The PDK used here is ASAP7 with modified .lib files: the timing, capacitance and power values were changed, while the .lef, .gds and wire RC files are unchanged. All results below are for the modified .lib, and differ from what the original PDK gives.

--- src/rtl/div_unit_if.sv ---
// -----------------------------------------------------------------------------
// div_unit_if
// Request/response bundle between the EX stage and the multi-cycle divider.
//
// Signals
//   signed_div_i  1 = DIV (signed), 0 = DIVU
//   opdata1_i     dividend, WIDTH bits
//   opdata2_i     divisor, WIDTH bits
//   start_i       request, held high by EX until ready_o is seen
//   annul_i       cancel for a divide sitting in a flushed slot
//   result_o      {remainder, quotient}, 2*WIDTH bits, registered
//   ready_o       result valid, registered
//
// Modports
//   master  EX-stage side (drives request, observes result)
//   slave   divider side
//
// The WIDTH parameter must match the WIDTH of the div_unit it is bound to.
// -----------------------------------------------------------------------------
interface div_unit_if #(
  parameter int WIDTH = 32
) ();

  logic                   signed_div_i;
  logic [WIDTH-1:0]       opdata1_i;
  logic [WIDTH-1:0]       opdata2_i;
  logic                   start_i;
  logic                   annul_i;
  logic [2*WIDTH-1:0]     result_o;
  logic                   ready_o;

  modport master (
    output signed_div_i,
    output opdata1_i,
    output opdata2_i,
    output start_i,
    output annul_i,
    input  result_o,
    input  ready_o
  );

  modport slave (
    input  signed_div_i,
    input  opdata1_i,
    input  opdata2_i,
    input  start_i,
    input  annul_i,
    output result_o,
    output ready_o
  );

endinterface

--- src/rtl/div_unit.sv ---
// -----------------------------------------------------------------------------
// div_unit
// Multi-cycle integer divider for DIV / DIVU. One radix-2 restoring step per
// clock; WIDTH steps per divide. The result is {remainder, quotient}, which the
// pipeline writes as HI = remainder, LO = quotient.
//
// Ports
//   clk   rising-edge clock
//   rst   asynchronous, active-low reset (clears state, result and ready)
//   bus   div_unit_if.slave: signed_div_i, opdata1_i, opdata2_i, start_i,
//         annul_i in; result_o, ready_o out (both registered)
//
// Latency
//   Request sampled on edge E0, iterations on E1..E(WIDTH), result and ready
//   visible after E(WIDTH). The result is held while start_i stays high and
//   cleared one edge after start_i drops.
//
// Configuration macro
//   DIV_ZERO_FAST_EN  defined: a zero divisor goes through the one-cycle
//                     BYZERO state and finishes with result 0 after E1.
//                     undefined: a zero divisor runs the normal iteration,
//                     giving quotient all-ones and remainder = dividend
//                     (sign-fixed in signed mode).
// -----------------------------------------------------------------------------
module div_unit #(
  parameter int WIDTH = 32
) (
  input  logic        clk,
  input  logic        rst,
  div_unit_if.slave   bus
);

  localparam int CW = $clog2(WIDTH) + 1;

  localparam logic [1:0] FREE   = 2'b00;
  localparam logic [1:0] BYZERO = 2'b01;
  localparam logic [1:0] ON     = 2'b10;
  localparam logic [1:0] END    = 2'b11;

  localparam logic [CW-1:0] LAST_ITER = CW'(WIDTH - 1);
  localparam logic [CW-1:0] CNT_ONE   = {{(CW-1){1'b0}}, 1'b1};

  // Two's-complement negation when en is set, pass-through otherwise.
  function automatic logic [WIDTH-1:0] neg_if(input logic [WIDTH-1:0] v,
                                              input logic             en);
    logic [WIDTH-1:0] r;
    if (en) begin
      r = ~v + {{(WIDTH-1){1'b0}}, 1'b1};
    end else begin
      r = v;
    end
    return r;
  endfunction

  logic [1:0]           state_r;
  logic [CW-1:0]        cnt_r;
  logic [WIDTH-1:0]     rem_r;      // partial remainder
  logic [WIDTH-1:0]     dvd_r;      // dividend bits shift out, quotient bits shift in
  logic [WIDTH-1:0]     dvs_r;      // divisor magnitude
  logic                 neg_quo_r;  // operand signs differed (signed mode)
  logic                 neg_rem_r;  // dividend was negative (signed mode)
  logic [2*WIDTH-1:0]   result_r;
  logic                 ready_r;

  logic                 op1_neg_s;
  logic                 op2_neg_s;
  logic [WIDTH-1:0]     op1_mag_s;
  logic [WIDTH-1:0]     op2_mag_s;

  logic [WIDTH:0]       shifted_s;
  logic [WIDTH:0]       diff_s;
  logic                 ge_s;
  logic [WIDTH-1:0]     rem_next_s;
  logic [WIDTH-1:0]     quo_next_s;
  logic [WIDTH-1:0]     rem_fix_s;
  logic [WIDTH-1:0]     quo_fix_s;

`ifdef DIV_ZERO_FAST_EN
  logic                 div_zero_s;

  // Zero-divisor detect for the fast BYZERO path.
  always_comb begin
    div_zero_s = (bus.opdata2_i == {WIDTH{1'b0}});
  end
`endif

  // Operand signs and magnitudes presented at request time.
  always_comb begin
    op1_neg_s = bus.signed_div_i & bus.opdata1_i[WIDTH-1];
    op2_neg_s = bus.signed_div_i & bus.opdata2_i[WIDTH-1];
    op1_mag_s = neg_if(bus.opdata1_i, op1_neg_s);
    op2_mag_s = neg_if(bus.opdata2_i, op2_neg_s);
  end

  // One restoring step plus the sign-fixed result used on the final step.
  always_comb begin
    shifted_s = {rem_r, dvd_r[WIDTH-1]};
    diff_s    = shifted_s - {1'b0, dvs_r};
    // The partial remainder always stays below the divisor, so bit WIDTH of
    // the difference is set exactly when the trial subtract went negative.
    ge_s      = ~diff_s[WIDTH];
    if (ge_s) begin
      rem_next_s = diff_s[WIDTH-1:0];
    end else begin
      rem_next_s = shifted_s[WIDTH-1:0];
    end
    quo_next_s = {dvd_r[WIDTH-2:0], ge_s};
    // -2^(WIDTH-1) / -1 wraps to 0x8000... here with no exception.
    quo_fix_s  = neg_if(quo_next_s, neg_quo_r);
    rem_fix_s  = neg_if(rem_next_s, neg_rem_r);
  end

  // Control FSM, iteration datapath and registered outputs.
  always_ff @(posedge clk or negedge rst) begin
    if (!rst) begin
      state_r   <= FREE;
      cnt_r     <= {CW{1'b0}};
      rem_r     <= {WIDTH{1'b0}};
      dvd_r     <= {WIDTH{1'b0}};
      dvs_r     <= {WIDTH{1'b0}};
      neg_quo_r <= 1'b0;
      neg_rem_r <= 1'b0;
      result_r  <= {(2*WIDTH){1'b0}};
      ready_r   <= 1'b0;
    end else begin
      case (state_r)
        FREE: begin
          result_r <= {(2*WIDTH){1'b0}};
          ready_r  <= 1'b0;
          if (bus.annul_i) begin
            state_r <= FREE;
          end else if (bus.start_i) begin
            rem_r     <= {WIDTH{1'b0}};
            dvd_r     <= op1_mag_s;
            dvs_r     <= op2_mag_s;
            neg_quo_r <= op1_neg_s ^ op2_neg_s;
            neg_rem_r <= op1_neg_s;
            cnt_r     <= {CW{1'b0}};
`ifdef DIV_ZERO_FAST_EN
            if (div_zero_s) begin
              state_r <= BYZERO;
            end else begin
              state_r <= ON;
            end
`else
            state_r <= ON;
`endif
          end else begin
            state_r <= FREE;
          end
        end

        BYZERO: begin
          if (bus.annul_i || !bus.start_i) begin
            state_r  <= FREE;
            result_r <= {(2*WIDTH){1'b0}};
            ready_r  <= 1'b0;
          end else begin
            state_r  <= END;
            result_r <= {(2*WIDTH){1'b0}};
            ready_r  <= 1'b1;
          end
        end

        ON: begin
          if (bus.annul_i || !bus.start_i) begin
            state_r  <= FREE;
            cnt_r    <= {CW{1'b0}};
            result_r <= {(2*WIDTH){1'b0}};
            ready_r  <= 1'b0;
          end else if (cnt_r == LAST_ITER) begin
            state_r  <= END;
            cnt_r    <= {CW{1'b0}};
            rem_r    <= rem_next_s;
            dvd_r    <= quo_next_s;
            result_r <= {rem_fix_s, quo_fix_s};
            ready_r  <= 1'b1;
          end else begin
            cnt_r <= cnt_r + CNT_ONE;
            rem_r <= rem_next_s;
            dvd_r <= quo_next_s;
          end
        end

        END: begin
          // annul_i is deliberately ignored here: only start_i releases END.
          if (bus.start_i) begin
            state_r <= END;
          end else begin
            state_r  <= FREE;
            result_r <= {(2*WIDTH){1'b0}};
            ready_r  <= 1'b0;
          end
        end

        default: begin
          state_r  <= FREE;
          cnt_r    <= {CW{1'b0}};
          result_r <= {(2*WIDTH){1'b0}};
          ready_r  <= 1'b0;
        end
      endcase
    end
  end

  assign bus.result_o = result_r;
  assign bus.ready_o  = ready_r;

endmodule

--- src/flat_wrapper.sv ---
// flat-port wrapper written by rule: the top's interface ports become plain ports
module div_unit_flat 
#(
  parameter int WIDTH = 32
)
  (clk, rst, bus_signed_div_i, bus_opdata1_i, bus_opdata2_i, bus_start_i, bus_annul_i, bus_result_o, bus_ready_o);
  div_unit_if #(.WIDTH(WIDTH)) bus_i ();
  input  logic clk;
  input  logic rst;
  input wire logic [$bits(bus_i.signed_div_i)-1:0] bus_signed_div_i;
  input wire logic [$bits(bus_i.opdata1_i)-1:0] bus_opdata1_i;
  input wire logic [$bits(bus_i.opdata2_i)-1:0] bus_opdata2_i;
  input wire logic [$bits(bus_i.start_i)-1:0] bus_start_i;
  input wire logic [$bits(bus_i.annul_i)-1:0] bus_annul_i;
  output wire logic [$bits(bus_i.result_o)-1:0] bus_result_o;
  output wire logic [$bits(bus_i.ready_o)-1:0] bus_ready_o;
  assign bus_i.signed_div_i = bus_signed_div_i;
  assign bus_i.opdata1_i = bus_opdata1_i;
  assign bus_i.opdata2_i = bus_opdata2_i;
  assign bus_i.start_i = bus_start_i;
  assign bus_i.annul_i = bus_annul_i;
  assign bus_result_o = bus_i.result_o;
  assign bus_ready_o = bus_i.ready_o;
  div_unit #(.WIDTH(WIDTH)) u_core (.clk(clk), .rst(rst), .bus(bus_i));
endmodule
--- config.mk ---
export PLATFORM = asap7
export DESIGN_NAME = div_unit_flat
export DESIGN_NICKNAME = d
export VERILOG_FILES = /design/src/rtl/div_unit_if.sv /design/src/rtl/div_unit.sv /design/src/flat_wrapper.sv
export SDC_FILE = /design/constraint.sdc
export NUM_CORES = 1
export LEC_CHECK = 0
export BC_NLDM_LIB_FILES = /design/modified/asap7sc7p5t_AO_RVT_FF_nldm_211120.lib /design/modified/asap7sc7p5t_INVBUF_RVT_FF_nldm_220122.lib /design/modified/asap7sc7p5t_OA_RVT_FF_nldm_211120.lib /design/modified/asap7sc7p5t_SIMPLE_RVT_FF_nldm_211120.lib /design/modified/asap7sc7p5t_SEQ_RVT_FF_nldm_220123.lib
export BUFFER_PORTS_ARGS = -buffer_cell BUFx2_ASAP7_75t_R
export CAP_MARGIN = 20
export CORE_UTILIZATION = 55
export CORNER = BC
export CTS_CLUSTER_DIAMETER = 30
export DETAILED_ROUTE_END_ITERATION = 8
export GPL_TIMING_DRIVEN = 1
export PLACE_DENSITY = 0.76
export SLEW_MARGIN = 20
export SYNTH_ARGS = -nofsm -noshare
export SYNTH_HDL_FRONTEND = slang
export SYNTH_SLANG_ARGS = --single-unit
--- constraint.sdc ---
# times in ps, capacitances in fF
create_clock -name clk -period 416 [get_ports clk]
set_clock_uncertainty 10 [all_clocks]
set_input_delay 41.6 -clock clk [delete_from_list [all_inputs] [get_ports clk]]
set_output_delay 41.6 -clock clk [all_outputs]
set_load 5 [all_outputs]
--- asap7_excerpts/config.mk ---
# From asap7/config.mk (excerpt)
# A value set with ?= is a default, which the design's own settings replace.
export DONT_USE_CELLS          = *x1p*_ASAP7* *xp*_ASAP7*
export DONT_USE_CELLS          += SDF* ICG*
export PLACE_DENSITY ?= 0.60
export MIN_ROUTING_LAYER       ?= M2
export MIN_CLK_ROUTING_LAYER   ?= M4
export MAX_ROUTING_LAYER       ?= M7
--- asap7_excerpts/tech.lef ---
# From asap7/lef/asap7_tech_1x_201209.lef (excerpt)
LAYER M2
  TYPE ROUTING ;
  DIRECTION HORIZONTAL ;
  WIDTH 0.018 ;
  PITCH 0.045 0.036 ;
END M2
LAYER M3
  TYPE ROUTING ;
  DIRECTION VERTICAL ;
  PITCH 0.036 ;
  WIDTH 0.018 ;
END M3
LAYER M4
  TYPE ROUTING ;
  DIRECTION HORIZONTAL ;
  PITCH 0.048 ;
  WIDTH 0.024 ;
END M4
LAYER M5
  TYPE ROUTING ;
  DIRECTION VERTICAL ;
  PITCH 0.048 ;
  WIDTH 0.024 ;
END M5
LAYER M6
  TYPE ROUTING ;
  DIRECTION HORIZONTAL ;
  PITCH 0.064 ;
  WIDTH 0.032 ;
END M6
LAYER M7
  TYPE ROUTING ;
  DIRECTION VERTICAL ;
  PITCH 0.064 ;
  WIDTH 0.032 ;
  TYPE ROUTING ;
  DIRECTION VERTICAL ;
END M7
# From asap7/lef/asap7sc7p5t_28_R_1x_220121a.lef (excerpt)
SITE asap7sc7p5t
  CLASS CORE ;
  SIZE 0.054 BY 0.270 ;
END asap7sc7p5t
--- asap7_excerpts/setRC.tcl ---
# From asap7/setRC.tcl (excerpt)
# Resistance in kohm and capacitance in fF, per um of wire. Final timing uses extracted values instead.
set_layer_rc -layer M2 -resistance 4.62311E-02 -capacitance 1.84542E-01
set_layer_rc -layer M3 -resistance 3.63251E-02 -capacitance 1.53955E-01
set_layer_rc -layer M4 -resistance 2.03083E-02 -capacitance 1.89434E-01
set_layer_rc -layer M5 -resistance 1.93005E-02 -capacitance 1.71593E-01
set_layer_rc -layer M6 -resistance 1.18619E-02 -capacitance 1.76146E-01
set_layer_rc -layer M7 -resistance 1.25311E-02 -capacitance 1.47030E-01
set_wire_rc -signal -resistance 3.23151E-02 -capacitance 1.73323E-01
set_wire_rc -clock -resistance 5.13971E-02 -capacitance 1.44549E-01
--- asap7_excerpts/modified/cells.lib ---
/* Modified .lib (not the original ASAP7 values) */
/* Excerpt of the modified library that the flow read. Cells: for some kinds of gate, the type with
   the most total area after synthesis of run 1. Some cells of the worst setup path after synthesis
   of run 1 are included. Delay tables are given for some arcs of that path, cut to the rows and
   columns near its slews and loads. Where several tables fit an arc's edges, the slowest sets its
   delay; tables that set no delay on this path are left out. The other tables are samples, cut to
   their first index points. All files have the units and conditions of the first. Other cells,
   attributes and tables are omitted. */
/* /design/modified/asap7sc7p5t_AO_RVT_FF_nldm_211120.lib (modified) */
library (asap7sc7p5t_AO_RVT_FF_nldm_211120) {
  delay_model : table_lookup;
  capacitive_load_unit (1,ff);
  leakage_power_unit : "1pW";
  time_unit : "1ps";
  voltage_unit : "1V";
  nom_voltage : 0.77;
  lu_table_template (delay_template_7x7_x1) {
    variable_1 : input_net_transition;
    variable_2 : total_output_net_capacitance;
  }
  cell (AO21x1_ASAP7_75t_R) {
    area : 0.08748;
    leakage_power () {
      value : 63.9718;
    }
    pin (Y) {
      direction : output;
      function : "(A1 * A2) + (B)";
    }
    pin (A1) {
      direction : input;
      capacitance : 0.558007;
    }
    pin (A2) {
      direction : input;
      capacitance : 0.570756;
    }
    pin (B) {
      direction : input;
      capacitance : 0.571017;
    }
  }
  cell (AOI21x1_ASAP7_75t_R) {
    area : 0.11664;
    pin (Y) {
      direction : output;
      function : "(!A1 * !B) + (!A2 * !B)";
      timing () {
        related_pin : "A2";
        timing_sense : negative_unate;
        timing_type : combinational;
        cell_rise (delay_template_7x7_x1) {
          index_1 ("10, 20, 40");
          index_2 ("2.88, 5.76");
          values ( \
            "11.7759, 17.7683", \
            "13.7456, 19.7973", \
            "16.794, 23.5533" \
          );
        }
      }
    }
    pin (A1) {
      direction : input;
      capacitance : 1.11581;
    }
    pin (A2) {
      direction : input;
      capacitance : 0.980793;
    }
    pin (B) {
      direction : input;
      capacitance : 1.11746;
    }
  }
}
/* /design/modified/asap7sc7p5t_INVBUF_RVT_FF_nldm_220122.lib (modified) */
library (asap7sc7p5t_INVBUF_RVT_FF_nldm_211120) {
  lu_table_template (delay_template_7x7_x1) {
    variable_1 : input_net_transition;
    variable_2 : total_output_net_capacitance;
  }
  cell (BUFx2_ASAP7_75t_R) {
    area : 0.0729;
    leakage_power () {
      value : 77.411;
    }
    pin (Y) {
      direction : output;
      function : "A";
      timing () {
        related_pin : "A";
        timing_sense : positive_unate;
        timing_type : combinational;
        cell_rise (delay_template_7x7_x1) {
          index_1 ("5, 10");
          index_2 ("1.44, 2.88, 5.76");
          values ( \
            "9.88141, 11.6623, 14.8201", \
            "11.0687, 12.8451, 16.0048" \
          );
        }
      }
    }
    pin (A) {
      direction : input;
      capacitance : 0.490486;
    }
  }
  cell (INVx1_ASAP7_75t_R) {
    area : 0.04374;
    leakage_power () {
      value : 33.5947;
    }
    pin (Y) {
      direction : output;
      function : "!A";
      timing () {
        related_pin : "A";
        timing_sense : negative_unate;
        timing_type : combinational;
        cell_rise (delay_template_7x7_x1) {
          index_1 ("20, 40, 80");
          index_2 ("0.72, 1.44, 2.88");
          values ( \
            "6.34103, 8.43486, 11.7342", \
            "8.4553, 11.2319, 15.6517", \
            "11.3646, 15.1768, 21.0685" \
          );
        }
      }
    }
    pin (A) {
      direction : input;
      capacitance : 0.574321;
    }
  }
}
/* /design/modified/asap7sc7p5t_OA_RVT_FF_nldm_211120.lib (modified) */
library (asap7sc7p5t_OA_RVT_FF_nldm_211120) {
  lu_table_template (delay_template_7x7_x1) {
    variable_1 : input_net_transition;
    variable_2 : total_output_net_capacitance;
  }
  power_lut_template (power_template_7x7_x1) {
    variable_1 : input_transition_time;
    variable_2 : total_output_net_capacitance;
  }
  cell (OA21x2_ASAP7_75t_R) {
    area : 0.10206;
    leakage_power () {
      value : 114.841;
    }
    pin (Y) {
      direction : output;
      function : "(A1 * B) + (A2 * B)";
      internal_power () {
        related_pin : "B";
        when : "(!A1 * A2)";
        rise_power (power_template_7x7_x1) {
          index_1 ("5, 10, 20");
          index_2 ("1.44, 2.88");
          values ( \
            "0.212256, 0.222079", \
            "0.206488, 0.215659", \
            "0.201839, 0.208402" \
          );
        }
      }
    }
    pin (A1) {
      direction : input;
      capacitance : 0.599806;
    }
    pin (A2) {
      direction : input;
      capacitance : 0.629035;
    }
    pin (B) {
      direction : input;
      capacitance : 0.617231;
    }
  }
  cell (OAI21x1_ASAP7_75t_R) {
    area : 0.11664;
    pin (Y) {
      direction : output;
      function : "(!A1 * !A2) + (!B)";
      timing () {
        related_pin : "A2";
        timing_sense : negative_unate;
        timing_type : combinational;
        cell_rise (delay_template_7x7_x1) {
          index_1 ("5, 10");
          index_2 ("0.72, 1.44");
          values ( \
            "7.92739, 9.88042", \
            "9.14882, 11.1296" \
          );
        }
      }
    }
    pin (A1) {
      direction : input;
      capacitance : 1.20203;
    }
    pin (A2) {
      direction : input;
      capacitance : 1.04655;
    }
    pin (B) {
      direction : input;
      capacitance : 1.33752;
    }
  }
}
/* /design/modified/asap7sc7p5t_SIMPLE_RVT_FF_nldm_211120.lib (modified) */
library (asap7sc7p5t_SIMPLE_RVT_FF_nldm_250407) {
  lu_table_template (delay_template_7x7) {
    variable_1 : input_net_transition;
    variable_2 : total_output_net_capacitance;
  }
  power_lut_template (power_template_7x7) {
    variable_1 : input_transition_time;
    variable_2 : total_output_net_capacitance;
  }
  cell (AND2x2_ASAP7_75t_R) {
    area : 0.08748;
    cell_leakage_power : 53.0059;
    leakage_power () {
      value : 53.0059;
    }
    pin (Y) {
      direction : output;
      function : "(A * B)";
      timing () {
        related_pin : "A";
        timing_sense : positive_unate;
        timing_type : combinational;
        cell_rise (delay_template_7x7) {
          index_1 ("5, 10, 20, 40");
          index_2 ("1.44, 2.88");
          values ( \
            "9.08908, 10.6454", \
            "9.69575, 11.2506", \
            "10.7785, 12.3415", \
            "12.3356, 13.9296" \
          );
        }
      }
    }
    pin (A) {
      direction : input;
      capacitance : 0.395869;
    }
    pin (B) {
      direction : input;
      capacitance : 0.403908;
    }
  }
  cell (MAJx2_ASAP7_75t_R) {
    area : 0.13122;
    cell_leakage_power : 116.497;
    leakage_power () {
      value : 116.497;
    }
    pin (Y) {
      direction : output;
      function : "(A * B) + (A * C) + (B * C)";
      timing () {
        related_pin : "C";
        timing_sense : positive_unate;
        timing_type : combinational;
        when : "(!A * B)";
        cell_fall (delay_template_7x7) {
          index_1 ("20, 40, 80");
          index_2 ("1.44, 2.88");
          values ( \
            "18.3873, 20.3919", \
            "21.4999, 23.5579", \
            "25.9837, 28.1573" \
          );
        }
      }
    }
    pin (A) {
      direction : input;
      capacitance : 0.633685;
    }
    pin (B) {
      direction : input;
      capacitance : 1.20067;
    }
    pin (C) {
      direction : input;
      capacitance : 1.03398;
    }
  }
  cell (NAND2x1_ASAP7_75t_R) {
    area : 0.08748;
    cell_leakage_power : 48.195;
    leakage_power () {
      value : 48.195;
    }
    pin (Y) {
      direction : output;
      function : "(!A) + (!B)";
      timing () {
        related_pin : "A";
        timing_sense : negative_unate;
        timing_type : combinational;
        cell_rise (delay_template_7x7) {
          index_1 ("5, 10, 20");
          index_2 ("0.72, 1.44");
          values ( \
            "8.29779, 10.4402", \
            "10.0516, 12.2068", \
            "13.1549, 15.7193" \
          );
        }
      }
    }
    pin (A) {
      direction : input;
      capacitance : 1.15451;
    }
    pin (B) {
      direction : input;
      capacitance : 1.15619;
    }
  }
  cell (NOR2x1_ASAP7_75t_R) {
    area : 0.08748;
    cell_leakage_power : 29.3587;
    leakage_power () {
      value : 29.3587;
    }
    pin (Y) {
      direction : output;
      function : "(!A * !B)";
      timing () {
        related_pin : "A";
        timing_sense : negative_unate;
        timing_type : combinational;
        cell_rise (delay_template_7x7) {
          index_1 ("5, 10");
          index_2 ("0.72, 1.44, 2.88");
          values ( \
            "5.4229, 6.93272, 9.88574", \
            "6.39697, 7.95498, 10.9228" \
          );
        }
      }
    }
    pin (A) {
      direction : input;
      capacitance : 0.751714;
    }
    pin (B) {
      direction : input;
      capacitance : 0.761891;
    }
  }
  cell (OR3x1_ASAP7_75t_R) {
    area : 0.08748;
    cell_leakage_power : 62.6138;
    leakage_power () {
      value : 62.6138;
    }
    pin (Y) {
      direction : output;
      function : "(A) + (B) + (C)";
      timing () {
        related_pin : "A";
        timing_sense : positive_unate;
        timing_type : combinational;
        cell_rise (delay_template_7x7) {
          index_1 ("5, 10, 20");
          index_2 ("0.72, 1.44, 2.88");
          values ( \
            "6.59045, 7.96363, 10.5374", \
            "7.51885, 8.89376, 11.4725", \
            "8.78698, 10.1817, 12.7957" \
          );
        }
      }
    }
    pin (A) {
      direction : input;
      capacitance : 0.490271;
    }
    pin (B) {
      direction : input;
      capacitance : 0.45989;
    }
    pin (C) {
      direction : input;
      capacitance : 0.484701;
    }
  }
  cell (TIEHIx1_ASAP7_75t_R) {
    area : 0.04374;
    cell_leakage_power : 0.951331;
    leakage_power () {
      value : 0.951331;
    }
    pin (H) {
      direction : output;
      function : "1";
    }
  }
  cell (XNOR2x2_ASAP7_75t_R) {
    area : 0.16038;
    cell_leakage_power : 100.337;
    leakage_power () {
      value : 100.337;
    }
    pin (Y) {
      direction : output;
      function : "(A * B) + (!A * !B)";
      internal_power () {
        related_pin : "B";
        rise_power (power_template_7x7) {
          index_1 ("5, 10");
          index_2 ("1.44, 2.88");
          values ( \
            "1.10188, 1.11927", \
            "1.09136, 1.10771" \
          );
        }
      }
    }
    pin (A) {
      direction : input;
      capacitance : 0.963194;
    }
    pin (B) {
      direction : input;
      capacitance : 0.902763;
    }
  }
  cell (XOR2x2_ASAP7_75t_R) {
    area : 0.16038;
    pin (Y) {
      direction : output;
      function : "(A * !B) + (!A * B)";
      timing () {
        related_pin : "B";
        timing_sense : non_unate;
        timing_type : combinational;
        cell_rise (delay_template_7x7) {
          index_1 ("5, 10, 20");
          index_2 ("1.44, 2.88");
          values ( \
            "21.6182, 24.0008", \
            "23.1068, 25.4962", \
            "25.8006, 28.1879" \
          );
        }
      }
    }
    pin (A) {
      direction : input;
      capacitance : 0.886285;
    }
    pin (B) {
      direction : input;
      capacitance : 0.962749;
    }
  }
}
/* /design/modified/asap7sc7p5t_SEQ_RVT_FF_nldm_220123.lib (modified) */
library (asap7sc7p5t_SEQ_RVT_FF_nldm_220123) {
  lu_table_template (delay_template_7x7) {
    variable_1 : input_net_transition;
    variable_2 : total_output_net_capacitance;
  }
  power_lut_template (passive_power_template_7x1) {
    variable_1 : input_transition_time;
  }
  cell (DFFASRHQNx1_ASAP7_75t_R) {
    area : 0.37908;
    leakage_power () {
      value : 158.257;
    }
    pin (QN) {
      direction : output;
      function : "IQN";
      timing () {
        related_pin : "CLK";
        timing_sense : non_unate;
        timing_type : rising_edge;
        cell_fall (delay_template_7x7) {
          index_1 ("5, 10");
          index_2 ("1.44, 2.88");
          values ( \
            "43.2715, 50.0296", \
            "44.9164, 51.6751" \
          );
        }
      }
    }
    pin (CLK) {
      direction : input;
      capacitance : 0.392459;
      internal_power () {
        when : "(!D * !RESETN * !SETN * !QN)";
        rise_power (passive_power_template_7x1) {
          index_1 ("5, 10, 20");
          values ( \
            "0.36126, 0.356033, 0.35097" \
          );
        }
      }
    }
    pin (D) {
      direction : input;
      capacitance : 0.486275;
    }
    pin (RESETN) {
      direction : input;
      capacitance : 0.626269;
    }
    pin (SETN) {
      direction : input;
      capacitance : 0.908279;
    }
    ff (IQN,IQNN) {
      clear : "!SETN";
      clocked_on : "CLK";
      next_state : "!D";
      preset : "!RESETN";
    }
  }
}
(results with the modified .lib)
; Use of the excerpt's cells after synthesis of run 1
[synth_cells_by_type]
columns = lib_cell, n, area_um2
row1 = DFFASRHQNx1, 171, 64.823
row2 = XNOR2x2, 112, 17.963
row3 = OA21x2, 92, 9.390
row4 = AND2x2, 106, 9.273
row5 = AO21x1, 80, 6.998
row6 = OAI21x1, 60, 6.998
row7 = NAND2x1, 79, 6.911
row8 = XOR2x2, 42, 6.736
row9 = INVx1, 145, 6.342
row10 = BUFx2, 79, 5.759
row11 = OR3x1, 65, 5.686
row12 = AOI21x1, 24, 2.799
row13 = MAJx2, 16, 2.100
row14 = NOR2x1, 19, 1.662
row15 = TIEHIx1, 1, 0.044
row16 = other types (31), 377, 46.889
row17 = all cells, 1468, 200.373

; Slew, load and delay along the worst setup path after synthesis of run 1
; Ideal clock, no wire load.
[synth_path_start]
path_kind = reg2reg
launch_clk_at_ps = 0.0
[synth_arcs]
columns = lib_cell, pins, edges, input_transition_ps, fanout, load_cap_fF, cell_delay_ps
row1 = DFFASRHQNx1, CLK->QN, rise->fall, 0.0, 5, 2.61, 47.1
row2 = INVx1, A->Y, fall->rise, 27.2, 4, 2.03, 11.0
row3 = AND2x2, A->Y, rise->rise, 13.7, 1, 1.58, 10.2
row4 = FAx1, CI->CON, rise->fall, 5.5, 2, 1.85, 12.5
row5 = MAJx2, C->Y, fall->fall, 26.4, 2, 1.60, 19.6
row6 = OAI21x1, A2->Y, fall->rise, 7.9, 2, 1.42, 10.6
row7 = OA211x2, A1->Y, rise->rise, 14.9, 2, 2.16, 24.5
row8 = OAI21x1, A1->Y, rise->fall, 12.9, 5, 3.65, 13.8
row9 = AOI21x1, A2->Y, fall->rise, 22.5, 9, 4.70, 18.0
row10 = OA21x2, A1->Y, rise->rise, 27.5, 8, 4.92, 28.4
row11 = XNOR2x2, B->Y, rise->fall, 20.1, 10, 7.90, 33.9
row12 = AO221x1, A1->Y, fall->fall, 22.1, 5, 2.29, 23.3
row13 = OA211x2, C->Y, fall->fall, 13.4, 2, 1.33, 30.8
row14 = AND2x4, B->Y, fall->fall, 11.4, 9, 6.27, 11.2
row15 = AO21x1, A1->Y, fall->fall, 7.0, 1, 0.96, 12.8
row16 = XOR2x2, B->Y, fall->rise, 6.9, 1, 0.58, 20.8
row17 = AO22x2, B2->Y, rise->rise, 6.0, 1, 0.49, 11.8
[synth_capture]
t_arrival_ps = 340.2
required_time_ps = 390.4
slack_ps = 50.2

(results with the modified .lib)
==> flow_results.org, run 1 <==
** Logic synthesis
- Synthesis handed over a netlist of 1468 instances.
- Dividing the synthesized area by the synthesized cell count gives 0.136 sq um.
- For this run, the number of Yosys warnings is 1.
- Number of synthesized register bits :: 171
- Top FF cell, synth :: DFFASRHQNx1_ASAP7_75t_R
- For this run, asynchronously set or reset flops after synthesis account for 100%.
- After synthesis, the netlist uses 46 different library cells.
- Sequential fraction of the synthesis area :: 32.4%
- Summing every instance area after synthesis gives 200 sq um.

** Clock network
- Clock-pin slew was measured on the worst setup and hold paths at 11 ps.
- Later-pin clock latency in the skew report :: 47 ps
- Clock Root Buffer :: BUFx4_ASAP7_75t_R
- No sink is reached through more buffers than the 2 on the longest clock path.
- Number of gates given a new drive strength after cts :: 0
- CTS saw 171 sinks.
- Number of clock buffers inserted by TritonCTS :: 17
- CTS tree :: built
- The H-tree was split into 4 levels.

** Placement
- Placed wire-length estimate after detailed placement :: 3430 um
- Count of buffers from port buffering :: 133
- Final weighted congestion in routability-driven placement :: 0.615
- In this run the cell area measured after placement is 218 sq um.

** Final layout
- The repair_antennas step left the layout with diodes totalling 0.
- Once layout is done, the placed cells without fillers occupy 226 sq um.
- Share of post-route cells with drive strength above 1 :: 36.7%
- At the end of the flow the core is filled with cells to 62.8%.
- The top cell types in the final layout, fill and taps aside, are DFFASRHQNx1_ASAP7_75t_R (171), TIEHIx1_ASAP7_75t_R (171), INVx1_ASAP7_75t_R (145).
- Number of nets at the end of the flow :: 1813
- Compared with the post-synthesis result, the final layout area differs by 12.6%.

** Worst setup path
- The critical path in this run is classified as flop to flop.
- Required arrival time at the worst endpoint :: 437 ps
- STA classifies the critical path endpoint as a flop.
- Critical R2R Capture :: u_core.bus.result_o[56]
- In this run the worst setup path terminates at u_core.bus.result_o[56].
- FF-to-FF setup slack :: 16 ps
- STA puts the critical path data arrival time at 422 ps.
- The worst register-to-register path begins at u_core.rem_r[0].
- Critical path cell sequence :: FAx1 > MAJx2 > OAI21x1 > OA211x2 > OAI21x1 > AOI21x1 > OA21x2 > XNOR2x2 > BUFx3 > AND2x2 > XNOR2x2 > AND4x1 > AND4x1 > OA211x2 > OR3x1
- For this run, the slowest stage of the critical path takes 61 ps.
- Library cell contributing the largest single delay on the critical path :: DFFASRHQNx1_ASAP7_75t_R
- STA classifies the critical path startpoint as a flop.
- Tracing the worst setup path back leads to its startpoint at u_core.rem_r[0].
- Along the worst path, the maximum fanout reaches 14.
- Worst-case reg-to-reg path depth :: 15

** Timing
- Time the final worst path needs with I/O delays and setup :: 400 ps
- At the pin with the least slew margin, the transition time is 132 ps.
- The worst path uses 96.2% of the clock period.
- The max-slew violation count is 0.
- Setup violations remaining at the end of the flow were counted as 0.
- The number of hold violations in the final report is 0.
- TNS Setup :: 0 ps
- FMAX :: 2500 MHz
- Headroom to the max-slew limit came out at 58.7%.
- Setup repair after global routing left no endpoint under its margin.

** Die
- Standard-cell row count :: 70
- The die is 21.1 um tall.
- Die span in x :: 21.1 um
- 134 I/O pins were placed.
- Total Die Area :: 445 sq um
- In this run the standard cell core region covers 359 sq um.
- For this configuration, the core starts out at a cell density of 55.8%.

** GRT
- Overall global routing resource usage :: 12.0%
- The number of global-route vias before repair was 13247.
- Summed over all layers, the global routing overflow is 0.
- The first global-routing pass estimated 6860 um of wire.
- Entering global routing, the biggest net connects 82 pins.

** Drt
- Via count :: 15221
- Via count normalized by instance count :: 8.03
- For this block, the routed nets add up to 4370 um of wire.
- After detailed routing, the average wire length per cell comes to 2.31 um.
- Violation count after the first detailed-route iteration :: 471
- DRT antenna net count :: 0
- Iteration count of the initial detailed-routing pass :: 6
- DRC errors left :: 0

** Power and ir drop
- Lkg Pwr :: 103 nW
- IR analysis of the VDD net gives a maximum drop of 4.19 mV.
- For this design the ratio of total power to cell area is 8850 nW/um^2.

** Flow run
- Max-cap viol count :: 0

** Hold path
- The path class of the tightest hold or removal check is primary input to flop.

** Status
- The run finished with clean final reports.
[sequential cells by signal (all words and copies together) (netlist names)]
register             count
u_core.neg_quo_r         1
u_core.bus.ready_o       1
u_core.cnt_r             6
u_core.state_r           2
u_core.bus.result_o     64
u_core.neg_rem_r         1
u_core.dvs_r            32
u_core.rem_r            32
u_core.dvd_r            32
[critical path, delay by kind of cell, from the launching register on]
kind	cells	cell delay, ps
flops	1	61
xor+xnor	2	60
buf+inv	1	21
fa+ha+maj	2	43
compound gates	6	128
simple gates	4	57
[synth_stat cells (3+ instances only)]
library cell             count  area [sq um]
OR4x1_ASAP7_75t_R            7         0.714
AND5x1_ASAP7_75t_R           8         0.933
AO22x1_ASAP7_75t_R          44          5.77
XOR2x2_ASAP7_75t_R          42          6.74
NAND3x1_ASAP7_75t_R          5         0.802
AO211x2_ASAP7_75t_R          5          1.17
AOI211x1_ASAP7_75t_R        14          2.45
XNOR2x2_ASAP7_75t_R        112          18.0
OR3x1_ASAP7_75t_R           65          5.69
OR2x2_ASAP7_75t_R           23          2.01
AND3x1_ASAP7_75t_R          64          5.60
NOR2x1_ASAP7_75t_R          19          1.66
AOI22x1_ASAP7_75t_R          8          1.17
OAI21x1_ASAP7_75t_R         60          7.00
AO221x1_ASAP7_75t_R         35          5.10
AO32x1_ASAP7_75t_R          38          4.43
AND2x2_ASAP7_75t_R         106          9.27
OA21x2_ASAP7_75t_R          92          9.39
NAND2x1_ASAP7_75t_R         79          6.91
OAI22x1_ASAP7_75t_R         20          2.92
AND4x1_ASAP7_75t_R          37          3.78
OA211x2_ASAP7_75t_R         26          3.03
INVx1_ASAP7_75t_R          145          6.34
AO31x2_ASAP7_75t_R           7          1.63
BUFx6f_ASAP7_75t_R           3         0.437
NOR3x1_ASAP7_75t_R           3         0.481
DFFASRHQNx1_ASAP7_75t_R    171          64.8
XOR2x1_ASAP7_75t_R           3         0.525
AO22x2_ASAP7_75t_R           4         0.583
AO21x1_ASAP7_75t_R          80          7.00
MAJx2_ASAP7_75t_R           16          2.10
AOI21x1_ASAP7_75t_R         24          2.80
BUFx2_ASAP7_75t_R           79          5.76
OR5x1_ASAP7_75t_R            8         0.933
[how the worst min path moves through the flow]
stage                                  from            endpoint  slack, ps  depth (start not counted)
final                     bus_opdata2_i[27]    u_core.dvs_r[27]          4                          4
after global routing      bus_opdata2_i[27]    u_core.dvs_r[27]        0.8                          4
after CTS                       bus_start_i   u_core.state_r[0]        0.3                          3
after detailed placement    u_core.cnt_r[4]     u_core.cnt_r[4]         29                          1
after global placement      u_core.cnt_r[4]     u_core.cnt_r[4]         29                          1
after floorplan                         rst  u_core.bus.ready_o         14                          0
[where the power goes]
group,internal (mW),switching [mW],leakage [nW]
logic,0.389,0.309,82.6
registers,0.560,0.0944,15.3
clock network,0.393,0.251,4.92
total,1.34,0.655,103
[area by class of cell]
| cell class | instances | area [sq um] |
|---|---|---|
| Sequential cell | 171 | 64.8 |
| Tap cell | 140 | 4.08 |
| Tie cell | 171 | 7.48 |
| Clock inverter | 13 | 2.67 |
| Multi-Input combinational cell | 1065 | 122 |
| Inverter | 146 | 6.40 |
| Timing Repair Buffer | 171 | 13.6 |
| Clock buffer | 19 | 3.98 |
| Fill cell | 1878 | 134 |
[layer usage]
| metal | up-vias | wire (um) | GRT usage [%] |
|---|---|---|---|
| M3 | 1163 | 1960 | 21.6 |
| M4 | 105 | 663 | 3.72 |
| M1 | 5589 | - | - |
| M5 | 0 | 82 | 1.87 |
| M7 | - | 0 | 0 |
| M6 | 0 | 0 | 0 |
| M2 | 8364 | 1670 | 31.9 |
[through the flow]
step	instances	hold slack, ps	setup slack (ps)	total power [mW]
finish	1896	3.68	15.8	2.00
global route	1896	0.754	5.75	2.05
CTS	1891	0.258	19.5	1.99
detailed placement	1852	29.5	21.3	1.35
global placement	1851	28.7	28.1	1.34
floorplan	1638	13.5	50.2	1.24
[cells by family (layout without fill, tap and decap cells)]
group                    Yosys count  count (layout)  share of synthesized area, %
XOR/XNOR                         159             159                          12.8
AO/OA/AOI/OAI                    462             462                          27.6
flip-flops                       171             171                          32.4
adder cells (fa/ha/maj)           17              17                          1.15
other                              1             171                        0.0218
buffers and inverters            231             349                          6.51
AND/OR/NAND/NOR                  427             427                          19.6
[timing repair]
item	CTS	global route
hold endpoints to repair	7	36
setup buffers	0	0
hold buffers	7	3
No activity file was read; power rests on OpenSTA's default activity.
==> inputs of run 2 (changes only) <==
Settings changed: PLACE_DENSITY 0.76 to default, PLACE_DENSITY_LB_ADDON from default to 0.12.
(results with the modified .lib)
==> flow_results.org, run 2 (synthesis gave the netlist of run 1 again) <==
** Status
- The flow ran to the end, and the final reports show no timing, DRC or antenna violations.

** Timing
- The max-slew violation count is 0 (unchanged).
- The highest clock rate was 2550 MHz (+1.9%).
- The total of endpoints with negative setup slack in the final report was 0 (unchanged).
- The time the final worst path needs with I/O delays and setup is 393 ps (-7.49 ps).
- Hold Vio Cnt, Final :: 0 (unchanged)
- The share of the clock period used by the worst path is 94.4% (-1.8 points).
- RSZ-0062 raised after global routing :: no
- Rel. slew slack :: 42.6% (-16 points)
- The minimum hold slack is 3.51 ps (-0.173 ps).
- The setup TNS was 0 ps (unchanged).
- Actual transition at the worst max-transition pin :: 184 ps (+51.6 ps)
- Final WS setup :: 23.2 ps (+7.49 ps)

** Clock network
- The count of instances resized after the clock tree is built came to 0 (unchanged).
- Clock Sinks :: 171 (unchanged)
- Clock-pin slew on the worst setup and hold paths :: 9 ps (-3 ps)
- The total clock buffers created by CTS was 17 (unchanged).
- CTS tree :: built
- The maximum count of clock buffers along a single path was 2 (unchanged).
- Number of H-tree levels :: 4 (unchanged)
- Clock Root Buffer :: BUFx4_ASAP7_75t_R
- Later-pin clock latency in the skew report :: 47 ps (about the same)

** Power and ir drop
- The power share of the clock group was 33.3% (+1.0 points).
- The internal power contribution was 1.40 mW (+4.1%).
- Share of power burned in registers :: 32.3% (-0.5 points)
- The net switching power was 0.629 mW (-4.0%).
- Net Sw Frac :: 31.0% (-1.8 points)
- Total chip power :: 2.03 mW (+1.4%)
- The power density normalized to cell area came to 9020 nW/um^2 (+1.9%).
- Max IR drop VDD :: 3.88 mV (-7.5%)
- Lkg Pwr :: 103 nW (about the same)
- Logic gate share of total power :: 34.4% (-0.6 points)

** Final layout
- Final cell count without fillers :: 1895 (-0.053%)
- The fraction of layout cells with a size suffix above 1 is 36.6% (about the same).
- The register area is 64.8 sq um (unchanged).
- Layout-stage area growth over the synthesis result :: 12.0%
- Number of fill cells in the layout :: 1967 (+4.7%)
- Number of flip-flops in the largest register :: 64 (unchanged)
- Commonest cells after routing, fill and taps aside :: DFFASRHQNx1_ASAP7_75t_R (171), TIEHIx1_ASAP7_75t_R (171), INVx1_ASAP7_75t_R (145)
- The final core utilization was 62.5% (-0.28 points).
- Multi-input combinational cell area :: 122 sq um (unchanged)
- The post-route cell area is 225 sq um (-0.45%).
- The layout net count was 1813 (unchanged).
- The count of antenna diodes in the layout was 0 (unchanged).

** Flow run
- The max-capacitance violation count was 0 (unchanged).

** GRT
- Maximum number of pins on one net before global-route repair :: 73 (-11%)
- Via count of the first global-routing pass :: 13049 (-1.5%)
- The wire length of the first global-routing pass was 6870 um (+0.19%).
- The final global-route overflow total came to 0 (unchanged).
- Overall global routing resource usage :: 12.2% (+0.21 points)

** Placement
- The setup slack after placement was 27.8 ps (+6.46 ps).
- Count of buffers from port buffering :: 133 (unchanged)
- The detailed placement HPWL is 3510 um (+2.3%).
- Number of placed cells counting well taps :: 1855 (+0.16%)
- The weighted congestion reported at the end of routability-driven placement is 0.618 (+0.46%).
- The post-placement cell area is 218 sq um (about the same).

** Drt
- The remaining antenna violation count after routing came to 0 (unchanged).
- The number of detailed-routing iterations run before antenna repair was 5 (-1).
- The violation count after the first detailed-route iteration is 442 (-6.2%).
- Via count normalized by instance count :: 8.06 (+0.34%)
- Routed wire length per instance :: 2.35 um (+2.0%)
- The final wirelength came to 4460 um (+2.0%).
- The overall via count from detail_route came to 15265 (+0.29%).
- The total DRC errors in the routed layout was 0 (unchanged).

** Die
- Total Die Area :: 445 sq um (unchanged)
- The core footprint is 359 sq um (unchanged).
- The boundary pin count was 134 (unchanged).
- Initial Util :: 55.8% (unchanged)
- Standard-cell row count :: 70 (unchanged)
- Die span in x :: 21.1 um (unchanged)
- Die extent in y :: 21.1 um (unchanged)

** Hold path
- The worst hold path belongs to the class primary input to async pin.

** Worst setup path
- The arrival time reported for the critical path endpoint is 413 ps (-8 ps).
- The critical-path maximum fanout came to 16 (+2).
- Critical path capture point type :: flop
- The critical path is of the flop to flop type.
- The worst setup path is launched from a flop.
- The critical path required time came to 437 ps (about the same).
-- run 2: layout make-up --
type	instances	area share (%)
multi-input cells	1065	54.5
flip-flops and latches	171	28.9
repair buffers	171	5.93
tie cells	171	3.33
inverters	146	2.85
clock buffers	21	2.10
well taps	140	1.82
clock inverters	10	0.552
-- run 2: power by group through the flow --
stage	Sequential, mW	Combinational [mW]	Clock (mW)
2_1_floorplan	0.633	0.609	0
3_3_place_gp	0.659	0.685	0
6_report	0.654	0.697	0.674
3_5_place_dp	0.661	0.689	0
5_1_grt	0.659	0.725	0.697
4_1_cts	0.653	0.693	0.679
-- run 2: final timing paths --
kind | startpoint | end | slack [ps] | cells after the start
setup / recovery | u_core.dvs_r[0] | u_core.bus.result_o[56] | 23 | 17
hold reg to reg | u_core.cnt_r[4] | u_core.cnt_r[4] | 30 | 1
hold / removal | rst | u_core.dvs_r[28] | 4 | 1
setup reg to reg | u_core.dvs_r[0] | u_core.bus.result_o[56] | 23 | 17
max in group asynchronous | rst | u_core.bus.result_o[25] | 297 | 2
min in group clk | bus_opdata2_i[27] | u_core.dvs_r[27] | 5 | 4
-- run 2: repair_timing --
| action | CTS | global route |
|---|---|---|
| endpoints found under the setup margin | 0 | 0 |
| setup buffers | 0 | 0 |
| hold endpoints to repair | 7 | 0 |
| hold buffers | 8 | 0 |
-- run 2: critical path, stage by stage, from the launching register on --
cell,delay (ps)
DFFASRHQNx1_ASAP7_75t_R,54
INVx1_ASAP7_75t_R,13
AND2x2_ASAP7_75t_R,11
FAx1_ASAP7_75t_R,13
MAJx2_ASAP7_75t_R,20
OAI21x1_ASAP7_75t_R,12
OA211x2_ASAP7_75t_R,25
OAI21x1_ASAP7_75t_R,15
AOI21x1_ASAP7_75t_R,11
OA21x2_ASAP7_75t_R,26
XNOR2x2_ASAP7_75t_R,36
BUFx3_ASAP7_75t_R,21
AND2x2_ASAP7_75t_R,12
XNOR2x2_ASAP7_75t_R,23
AND4x1_ASAP7_75t_R,14
AND4x1_ASAP7_75t_R,24
OA211x2_ASAP7_75t_R,24
OR3x1_ASAP7_75t_R,7
-- run 2: per-layer routing --
metal / track usage (%) / part of all wire [%] / wire length [um]
M7: 0 / 0 / 0
M2: 32.8 / 40 / 1800
M6: 0 / 0 / 0
M5: 2.20 / 1.9 / 83
M3: 21.4 / 44 / 1950
M4: 3.99 / 14 / 630
==> inputs of run 3 (changes only) <==
Settings changed: GPL_TIMING_DRIVEN 1 to 0.
(results with the modified .lib)
==> flow_results.org, run 3 (synthesis gave the netlist of run 1 again) <==
** Worst setup path
- Stage delay of the slowest cell on the critical path :: 60 ps (+6 ps)
- Tracing the worst setup path back leads to its startpoint at u_core.rem_r[18].
- The worst setup path is launched from a flop.
- In this run the critical register-to-register path is launched from u_core.rem_r[18].
- In this design, the largest share of critical-path delay is due to simple AND/OR/NAND/NOR gates.
- The worst setup path is captured at a flop.
- The sum of buffers and inverters on the critical path came to 2 (unchanged).
- Class of the most critical setup path :: flop to flop
- Walking the worst path, the cells encountered are INVx1 > AO22x1 > AO32x1 > AND2x2 > AO221x1 > NOR2x1 > OA21x2 > XNOR2x2 > BUFx6f > NAND2x1 > AND4x1 > AND3x4 > AND4x1 > AND5x1 > AO211x2.
- The worst register-to-register path ends at u_core.bus.result_o[61].
- For this design, the slowest cell found on the critical path is DFFASRHQNx1_ASAP7_75t_R.
- The setup slack of the most critical reg-to-reg path came to 21 ps (-3 ps).
- Worst-case reg-to-reg path depth :: 15 (-2)
- Crit path top cell by count :: AND4x1_ASAP7_75t_R
- The critical-path maximum fanout was 10 (-6).
- Data arrival time of the worst path :: 415 ps (+2 ps)
- Required arrival time at the worst endpoint :: 436 ps (about the same)

** Drt
- The violation count after the first detailed-route iteration came to 377 (-15%).
- The number of detailed-routing iterations run before antenna repair was 4 (-1).
- The overall via count from detail_route was 15694 (+2.8%).
- Routed wire length per instance :: 2.44 um (+3.8%)
- Wire length on M3 :: 2190 um (+12%)
- Via count normalized by instance count :: 8.00 (-0.70%)
- Routed M4 length :: 651 um (+3.3%)
- The final wirelength came to 4790 um (+7.5%).
- The remaining antenna violation count after routing is 0 (unchanged).
- The length of routed wiring on M2 was 1860 um (+3.3%).
- DRC errors left :: 0 (unchanged)

** Final layout
- Layout-stage area growth over the synthesis result :: 14.3%
- The combined area of the multi-input logic cells came to 122 sq um (unchanged).
- Number of fill cells in the layout :: 1992 (+1.3%)
- Leaving out fill and tap cells, the most frequent cell in the layout is BUFx2_ASAP7_75t_R.
- Flip-flop and latch area :: 64.8 sq um (unchanged)
- Share of post-route cells with drive strength above 1 :: 39.0% (+2.3 points)
- Number of nets at the end of the flow :: 1879 (+3.6%)
- Util after Layout :: 63.8% (+1.3 points)
- The count of antenna diodes in the layout came to 0 (unchanged).
- In the layout the commonest cells are BUFx2_ASAP7_75t_R (223), DFFASRHQNx1_ASAP7_75t_R (171), TIEHIx1_ASAP7_75t_R (171).
- The number of flip-flops under the largest register name is 64 (unchanged).

** Timing
- The time the final worst path needs with I/O delays and setup was 395 ps (+2.55 ps).
- TNS Setup :: 0 ps (unchanged)
- The share of the clock period used by the worst path is 95.0% (+0.61 points).
- The highest clock rate came to 2530 MHz (-0.65%).
- Hold Vio Cnt, Final :: 0 (unchanged)
- The max-slew violation count came to 0 (unchanged).
- Setup repair after global routing left no endpoint under its margin.
- Rel. slew slack :: 50.4% (+7.8 points)
- The pin slew with the least headroom to its limit came to 159 ps (-25.0 ps).
- The total of endpoints with negative setup slack in the final report is 0 (unchanged).

** Hold path
- For hold timing, the worst endpoint is u_core.dvs_r[0].
- Launch point of the worst hold path :: bus_opdata2_i[0]
- Class of the worst hold path :: primary input to flop
- The worst hold path was traced through 3 stages.

** GRT
- Overall global routing resource usage :: 13.2% (+1.0 points)
- GRT overflow :: 0 (unchanged)
- Via count of the first global-routing pass :: 13691 (+4.9%)
- Wire length of the first global-routing pass :: 7370 um (+7.3%)
- Maximum number of pins on one net before global-route repair :: 71 (-2.7%)

** Die
- The die outline area is 445 sq um (unchanged).
- The number of cell rows is 70 (unchanged).
- IO Pins :: 134 (unchanged)
- Die span in x :: 21.1 um (unchanged)
- Die extent in y :: 21.1 um (unchanged)
- Initial Util :: 55.8% (unchanged)
- Std-Cell Core Area :: 359 sq um (unchanged)

** Clock network
- TritonCTS built the clock tree.
- Later-pin clock latency in the skew report :: 47 ps (about the same)
- The maximum count of clock buffers along a single path is 2 (unchanged).
- The number of levels in the clock H-tree is 4 (unchanged).
- The root buffer cell chosen for the clock tree is BUFx4_ASAP7_75t_R.
- Clock-pin slew on the worst setup and hold paths :: 10 ps (about the same)
- Clock Sinks :: 171 (unchanged)
- The count of instances resized after the clock tree is built came to 0 (unchanged).
- Number of clock buffers inserted by TritonCTS :: 17 (unchanged)

** Placement
- Placed wire-length estimate after detailed placement :: 3890 um (+11%)
- Count of buffers from port buffering :: 133 (unchanged)
- Final weighted congestion in routability-driven placement :: 0.613 (-0.79%)

** Power and ir drop
- The static leakage was 106 nW (+3.0%).
- Pwr dens :: 8750 nW/um^2 (-3.0%)
- The total chip power is 2.00 mW (-1.0%).
- The largest voltage drop on the vdd net came to 3.31 mV (-15%).

** Flow run
- Max-cap viol count :: 0 (unchanged)

** Status
- The run finished with clean final reports.
==> run 3: cell type report <==
class                      instances  share of cell area (%)
tap                              140                    1.78
buffer                            85                    2.90
timing repair buffer             152                    5.09
tie                              171                    3.26
clock buffer                      20                    1.84
clock inverter                    12                   0.592
inverter                         146                    2.79
multi-input combinational       1065                    53.5
sequential                       171                    28.3
==> run 3: worst min-delay path, cell delays in order <==
cell and delay (ps):
BUFx2_ASAP7_75t_R 11, AND3x1_ASAP7_75t_R 8, AO21x1_ASAP7_75t_R 9
==> run 3: what timing repair did <==
item	4_1_cts	5_1_grt
endpoints found under the hold margin	47	0
setup endpoints to repair	0	10
setup buffers	0	5
hold buffers	12	0
==> run 3: power breakdown <==
part | internal, mW | switching (mW) | leakage [nW]
Sequential | 0.560 | 0.0868 | 15.3
Combinational | 0.404 | 0.326 | 86.2
Clock | 0.402 | 0.225 | 4.51
Total | 1.37 | 0.638 | 106
==> run 3: metal layers <==
layer	up-vias	GRT usage [%]	part of all wire (%)
M6	0	0	0.19
M1	5720	-	-
M5	4	2.15	1.8
M4	95	3.72	14
M7	-	0	0
M2	8738	34.6	39
M3	1137	24.5	46
==> run 3: per-stage QoR <==
step                std cells  hold slack [ps]  worst slack (ps)  instance area (sq um)
finish                   1962             3.20              20.7                    229
detailed placement       1913             29.6              12.5                    222
global placement         1911             28.7              14.0                    222
floorplan                1638             13.5              50.2                    208
global route             1962            0.427              11.0                    229
CTS                      1957            0.508              10.3                    229
==> run 3: how the worst max path moves through the flow <==
stage | end | slack, ps | depth (start not counted)
2_1_floorplan | u_core.bus.result_o[45] | 50 | 16
3_5_place_dp | u_core.bus.result_o[54] | 12 | 17
4_1_cts | u_core.bus.result_o[54] | 10 | 17
3_3_place_gp | u_core.bus.result_o[54] | 14 | 17
6_report | u_core.bus.result_o[61] | 21 | 15
5_1_grt | u_core.bus.result_o[56] | 11 | 19
